`src/rtl/kitchen_emulator_if.sv`:
```
// Command/feedback link between a kitchen controller (master) and the emulator (slave).
interface kitchen_emulator_if;
    logic [7:0] in_bits;
    logic [7:0] out_bits;

    modport master (output in_bits, input  out_bits);
    modport slave  (input  in_bits, output out_bits);
endinterface

```
`src/rtl/kitchen_emulator.sv`:
```
// Behavioural stand-in for the PC-side kitchen game: decodes command words and
// keeps game, position, held item and per-machine processing state.
module kitchen_emulator #(
    parameter int MOVE_CYCLES    = 8,
    parameter int PROCESS_CYCLES = 16
) (
    input  logic               clk,
    input  logic               rst,
    kitchen_emulator_if.slave  link
);
    localparam int NM = 6;
    localparam int MW = $clog2(MOVE_CYCLES + 1);
    localparam int PW = $clog2(PROCESS_CYCLES + 1);

    typedef enum logic [1:0] {ST_IDLE, ST_RUN, ST_END} state_t;

    state_t                 state_q, state_d;
    logic [4:0]             pos_q, pos_d, sel_q, sel_d;
    logic                   hold_q, hold_d;
    logic [MW-1:0]          mv_cnt_q, mv_cnt_d;
    logic [NM-1:0]          item_q, item_d, done_q, done_d;
    logic [NM-1:0][PW-1:0]  busy_q, busy_d;
    logic [7:0]             prev_q, prev_d;

    logic [1:0] cmd;
    logic [5:0] arg;
    logic       g_start, g_end, is_sel;
    logic       op_get, op_put, op_int, op_move, op_throw;
    logic       changed, at_sel, sel_mach, sel_disp, sel_item, sel_ready;
    logic [2:0] idx;

    assign cmd      = link.in_bits[1:0];
    assign arg      = link.in_bits[7:2];
    assign g_start  = (cmd == 2'b01) && (link.in_bits[3:2] == 2'b01);
    assign g_end    = (cmd == 2'b01) && (link.in_bits[3:2] == 2'b10);
    assign is_sel   = (cmd == 2'b11) && (arg != 6'd0) && (arg <= 6'd20);
    assign op_get   = (cmd == 2'b10) && (arg == 6'b000001);
    assign op_put   = (cmd == 2'b10) && (arg == 6'b000010);
    assign op_int   = (cmd == 2'b10) && (arg == 6'b000100);
    assign op_move  = (cmd == 2'b10) && (arg == 6'b001000);
    assign op_throw = (cmd == 2'b10) && (arg == 6'b010000);
    assign changed  = (link.in_bits != prev_q);

    assign at_sel    = (pos_q == sel_q);
    assign sel_mach  = (sel_q >= 5'd1) && (sel_q <= 5'd6);
    assign sel_disp  = (sel_q >= 5'd7) && (sel_q <= 5'd19);
    assign idx       = sel_mach ? (sel_q[2:0] - 3'd1) : 3'd0;
    assign sel_item  = sel_mach ? item_q[idx] : sel_disp;
    assign sel_ready = sel_mach ? done_q[idx] : 1'b1;

    assign link.out_bits = (state_q == ST_RUN) ?
        {2'b00, sel_item, sel_ready, hold_q, at_sel && (mv_cnt_q == '0), 1'b0, 1'b1} :
        8'h00;

    always_comb begin
        state_d  = state_q;
        pos_d    = pos_q;
        sel_d    = sel_q;
        hold_d   = hold_q;
        mv_cnt_d = mv_cnt_q;
        item_d   = item_q;
        done_d   = done_q;
        prev_d   = link.in_bits;
        // Machines keep processing regardless of what command arrives this cycle.
        for (int i = 0; i < NM; i++) begin
            busy_d[i] = busy_q[i];
            if (busy_q[i] != '0) begin
                busy_d[i] = busy_q[i] - PW'(1);
                if (busy_q[i] == PW'(1)) done_d[i] = 1'b1;
            end
        end

        unique case (state_q)
            ST_IDLE: begin
                if (g_start) begin
                    state_d  = ST_RUN;
                    pos_d    = 5'd1;
                    sel_d    = 5'd1;
                    hold_d   = 1'b0;
                    mv_cnt_d = '0;
                    item_d   = '0;
                    done_d   = '0;
                    busy_d   = '0;
                end
            end
            ST_RUN: begin
                mv_cnt_d = '0;
                if (g_end) begin
                    state_d = ST_END;
                end else if (is_sel) begin
                    sel_d = arg[4:0];
                end else if (op_move && !at_sel) begin
                    if (mv_cnt_q == MW'(MOVE_CYCLES - 1)) pos_d = sel_q;
                    else mv_cnt_d = mv_cnt_q + MW'(1);
                end else if (op_get) begin
                    if (at_sel && !hold_q && sel_item) begin
                        hold_d = 1'b1;
                        if (sel_mach) begin
                            item_d[idx] = 1'b0;
                            done_d[idx] = 1'b0;
                        end
                    end
                end else if ((op_put && at_sel && hold_q) || (op_throw && hold_q)) begin
                    // Landing on a full machine, dispenser or bin discards the item.
                    hold_d = 1'b0;
                    if (sel_mach && !item_q[idx]) begin
                        item_d[idx] = 1'b1;
                        done_d[idx] = 1'b0;
                    end
                end else if (op_int && changed) begin
                    if (at_sel && sel_mach && item_q[idx] && (busy_q[idx] == '0) && !done_q[idx])
                        busy_d[idx] = PW'(PROCESS_CYCLES);
                end
            end
            default: ;
        endcase
    end

    always_ff @(posedge clk or posedge rst) begin
        if (rst) begin
            state_q  <= ST_IDLE;
            pos_q    <= '0;
            sel_q    <= '0;
            hold_q   <= 1'b0;
            mv_cnt_q <= '0;
            item_q   <= '0;
            done_q   <= '0;
            busy_q   <= '0;
            prev_q   <= '0;
        end else begin
            state_q  <= state_d;
            pos_q    <= pos_d;
            sel_q    <= sel_d;
            hold_q   <= hold_d;
            mv_cnt_q <= mv_cnt_d;
            item_q   <= item_d;
            done_q   <= done_d;
            busy_q   <= busy_d;
            prev_q   <= prev_d;
        end
    end
endmodule

```
`src/flat_wrapper.sv`:
```
// flat-port wrapper written by rule: the top's interface ports become plain ports
module kitchen_emulator_flat 
#(
    parameter int MOVE_CYCLES    = 8,
    parameter int PROCESS_CYCLES = 16
)
  (clk, rst, link_in_bits, link_out_bits);
  kitchen_emulator_if link_i ();
  input  logic clk;
  input  logic rst;
  input wire logic [$bits(link_i.in_bits)-1:0] link_in_bits;
  output wire logic [$bits(link_i.out_bits)-1:0] link_out_bits;
  assign link_i.in_bits = link_in_bits;
  assign link_out_bits = link_i.out_bits;
  kitchen_emulator #(.MOVE_CYCLES(MOVE_CYCLES), .PROCESS_CYCLES(PROCESS_CYCLES)) u_core (.clk(clk), .rst(rst), .link(link_i));
endmodule
```
`config.mk`:
```
export PLATFORM = asap7
export DESIGN_NAME = kitchen_emulator_flat
export DESIGN_NICKNAME = d
export VERILOG_FILES = /design/src/rtl/kitchen_emulator_if.sv /design/src/rtl/kitchen_emulator.sv /design/src/flat_wrapper.sv
export SDC_FILE = /design/constraint.sdc
export NUM_CORES = 1
export LEC_CHECK = 0
export BUFFER_PORTS_ARGS = -buffer_cell BUFx4_ASAP7_75t_R
export CAP_MARGIN = 25
export CORE_MARGIN = 2
export CORE_UTILIZATION = 45
export CORNER = BC
export DETAILED_ROUTE_END_ITERATION = 6
export GPL_ROUTABILITY_DRIVEN = 0
export GPL_TIMING_DRIVEN = 0
export PLACE_DENSITY_LB_ADDON = 0.3
export RECOVER_POWER = 100
export REMOVE_ABC_BUFFERS = 1
export SETUP_SLACK_MARGIN = 50.0
export SYNTH_ARGS = -nofsm -noshare
export SYNTH_HDL_FRONTEND = slang
export SYNTH_SLANG_ARGS = --single-unit
```
`constraint.sdc`:
```
# times in ps, capacitances in fF
create_clock -name clk -period 530 [get_ports clk]
set_clock_uncertainty 10 [all_clocks]
set_input_delay 79.5 -clock clk [delete_from_list [all_inputs] [get_ports clk]]
set_output_delay 79.5 -clock clk [all_outputs]
set_load 5 [all_outputs]
```
==> metrics <==
Layout area overhead 12.87%; DRC Markers 0; Hold Slack 27.39 ps; Tmin final 417.1 ps; Int Pwr 0.0005318 W; DR vias/cell 7.131; Tightest Pin Transition 174.4 ps; Horiz. Die Dim 15.35 um; Avg Cell Area, Syn 0.1408 sq um; Reg2Reg Launch Point u_core.sel_q[0]$_DFFE_PP0P_; worst rel slew slack 45.50%; clk sinks 67; P_sw 0.0003492 W; Max-cap violations 0; DP HPWL 812.4 um; Global Route Usage Sum 5.939%; largest net degree at the start of global routing 40; H-tree depth 3; register bit total from synthesis 67; Synth warnings 1; reg2reg setup slack 140 ps; total gr overflow 0; Top Ports 18; Vias 4,093; starting density of the core 46.43%; M2 wire length 440 um; setup violators final 0; status finished, final reports clean; RSZ-0062 raised after global routing no; Critical Path AT 328 ps; Clock Latency Late Sink 48 ps; worst-case reg-to-reg path depth 8; PD cells 13,450 nW/um^2; setup TNS 0 ps; FMAX 2398 MHz; hold_sp link_in_bits[4]; startpoint types flop; DR top layer M5; Max VDD drop 4.594 mV; Clock transition at path regs 16 ps; reg2reg end u_core.item_q[2]$_DFFE_PP0P_; Tcrit/Tclk final 78.69%; layout cell share with drive strength beyond 1 24.19%; antenna-violating nets left 0; Root Driver BUFx4; PortBufs 14; clock power share 20.2%; routed wire length per instance 1.967 um; LEAKAGE 33.32 nW; WHS Path Cells 1; nets 497; Crit Path Max Fanout 16; Setup Crit Path Kind reg -> out; # resized after CTS 0; num rows 41; Switching Fraction 39.63%; vias in the first global route 3,654; Synth top area share 43.78%; Detail Route M4 WL 98 um; Post-Route WL 1.129 mm; CTS Buf Count 9; Hold Crit Endpoint u_core.prev_q[4]$_DFF_PP0_; Post-CTS Hold Fix Bufs 0; register area share after synthesis 43.78%; first-pass GRT wire length 1.809 mm; Synth area leaders DFFASRHQNx1 (44%), AND3x1 (5.7%), AO21x1 (4.4%); Max Buffers Root-to-Sink 2; DRT iter0 DRCs 105; final count of hold timing violations 0; Post-CTS Setup Bufs 0; drt first pass iters 3; Multi-input gate area 28.64 sq um; Netlist Area Pre-Place 58.01 sq um; Yosys top cell by area DFFASRHQNx1; core area 124.9 sq um; Netlist cell types 42; fill cell total of the finished layout 671; Required @ worst endpoint 441 ps; Pins Over Slew Limit 0; antenna cells 0; TritonCTS clock tree done; part of the power in registers 32.5%; WL M3 552 um; Register Area 25.40 sq um; Worst Setup End Kind output pin; Comb pwr share 47.3%; cells after synthesis 412; DIE AREA 235.7 sq um; min-delay worst type in -> reg; die span in y 15.35 um
## worst max path at each step
stage                     depth (start not counted)                   startpoint  slack, ps                           end
final                                             7  u_core.sel_q[0]$_DFFE_PP0P_        113              link_out_bits[5]
after floorplan                                   8  u_core.sel_q[0]$_DFFE_PP0P_        220  u_core.item_q[5]$_DFFE_PP0P_
after detailed placement                          8  u_core.sel_q[0]$_DFFE_PP0P_        186  u_core.item_q[5]$_DFFE_PP0P_
after global routing                              7  u_core.sel_q[0]$_DFFE_PP0P_        102              link_out_bits[5]
after global placement                            8  u_core.sel_q[0]$_DFFE_PP0P_        187  u_core.item_q[5]$_DFFE_PP0P_
after CTS                                         7  u_core.sel_q[0]$_DFFE_PP0P_        138              link_out_bits[5]
## synthesized netlist by cell type (all sizes together)
library cell and count:
DFFASRHQN 67, INV 50, AND3 38, AO21 29, AND2 24, OA21 23, NAND2 21, NOR2 20
BUF 19, OR3 17, XNOR2 14, AO32 9, OR2 9, OA211 8, OR4 8, AND4 7
AOI21 7, AND5 6, OAI21 6, OAI22 5, AOI211 4, OR5 4, NAND3 3, AO221 2
AOI22 2, NOR3 2, OA222 2, AO211 1, OA22 1, OA31 1, TIEHI 1, TIELO 1
XOR2 1
## kinds of logic (layout without fill, tap and decap cells)
kind of cell,Yosys count,in the layout,synth area share (%)
flip-flops,67,67,43.78
buffers and inverters,69,81,6.585
other,2,70,0.1508
AND/OR/NAND/NOR,159,159,25.74
AO/OA/AOI/OAI,100,100,19.60
XOR/XNOR,15,15,4.147
## per-layer routing
layer / global-route usage [%] / vias up
M6: 0 / 0
M4: 1.456 / 31
M7: 0 / -
M2: 14.15 / 2310
M3: 11.23 / 234
M1: - / 1518
M5: 2.276 / 0
## sequential cells by signal, indices dropped and copies added (netlist names)
register and flops:
u_core.sel_q 5, u_core.done_q 6, u_core.pos_q 5, u_core.busy_q 30
u_core.item_q 6, u_core.state_q 2, u_core.prev_q 8, u_core.hold_q 1
u_core.mv_cnt_q 4
## critical path, stage by stage (launching register included)
cell	delay, ps
DFFASRHQNx1	80
INVx1	52
OA31x2	36
AO211x2	24
AND3x1	29
OAI21x1	13
AND2x2	18
BUFx4	22
## layout by cell type, fill, tap and decap left out, types with 2 or more instances in the layout
| cell | n |
|---|---|
| AND2x2 | 23 |
| AND3x1 | 38 |
| AND4x1 | 7 |
| AND5x1 | 6 |
| AO21x1 | 29 |
| AO221x1 | 2 |
| AO32x1 | 7 |
| AO32x2 | 2 |
| AOI211x1 | 4 |
| AOI21x1 | 7 |
| AOI22x1 | 2 |
| BUFx12 | 4 |
| BUFx4 | 23 |
| BUFx8 | 2 |
| DFFASRHQNx1 | 67 |
| INVx1 | 49 |
| NAND2x1 | 21 |
| NAND3x1 | 3 |
| NOR2x1 | 20 |
| NOR3x1 | 2 |
| OA211x2 | 8 |
| OA21x2 | 23 |
| OA222x2 | 2 |
| OAI21x1 | 6 |
| OAI22x1 | 5 |
| OR2x2 | 9 |
| OR3x1 | 17 |
| OR4x1 | 7 |
| OR5x1 | 4 |
| TIEHIx1 | 67 |
| TIELOx1 | 3 |
| XNOR2x2 | 14 |
## final cells by class
cell class              count  share of cell area, %
repair buffers             15                  2.293
well taps                  82                  3.652
clock buffers              15                  3.362
flip-flops and latches     67                  38.79
tie cells                  70                  4.676
clock inverters             1                 0.1336
multi-input cells         274                  43.73
inverters                  50                  3.362
## power groups by stage
stage | registers [W] | logic (W) | clock network [W]
4_1_cts | 0.000287 | 0.000418 | 0.000180
2_1_floorplan | 0.000281 | 0.000369 | 0
3_3_place_gp | 0.000290 | 0.000412 | 0
3_5_place_dp | 0.000291 | 0.000416 | 0
5_1_grt | 0.000291 | 0.000433 | 0.000187
6_report | 0.000287 | 0.000417 | 0.000178
## stage by stage
step	util, %	cell area (sq um)	worst slack (ps)	power (W)	cells
global placement	50.60	63.22	186.8	0.0007016	557
CTS	52.70	65.84	138.3	0.0008849	574
detailed placement	50.87	63.55	185.7	0.0007070	558
floorplan	-	59.40	219.7	0.0006497	461
finish	52.41	65.48	112.9	0.0008810	574
global route	52.41	65.48	102.4	0.0009108	574
No activity file was read; power rests on OpenSTA's default activity.
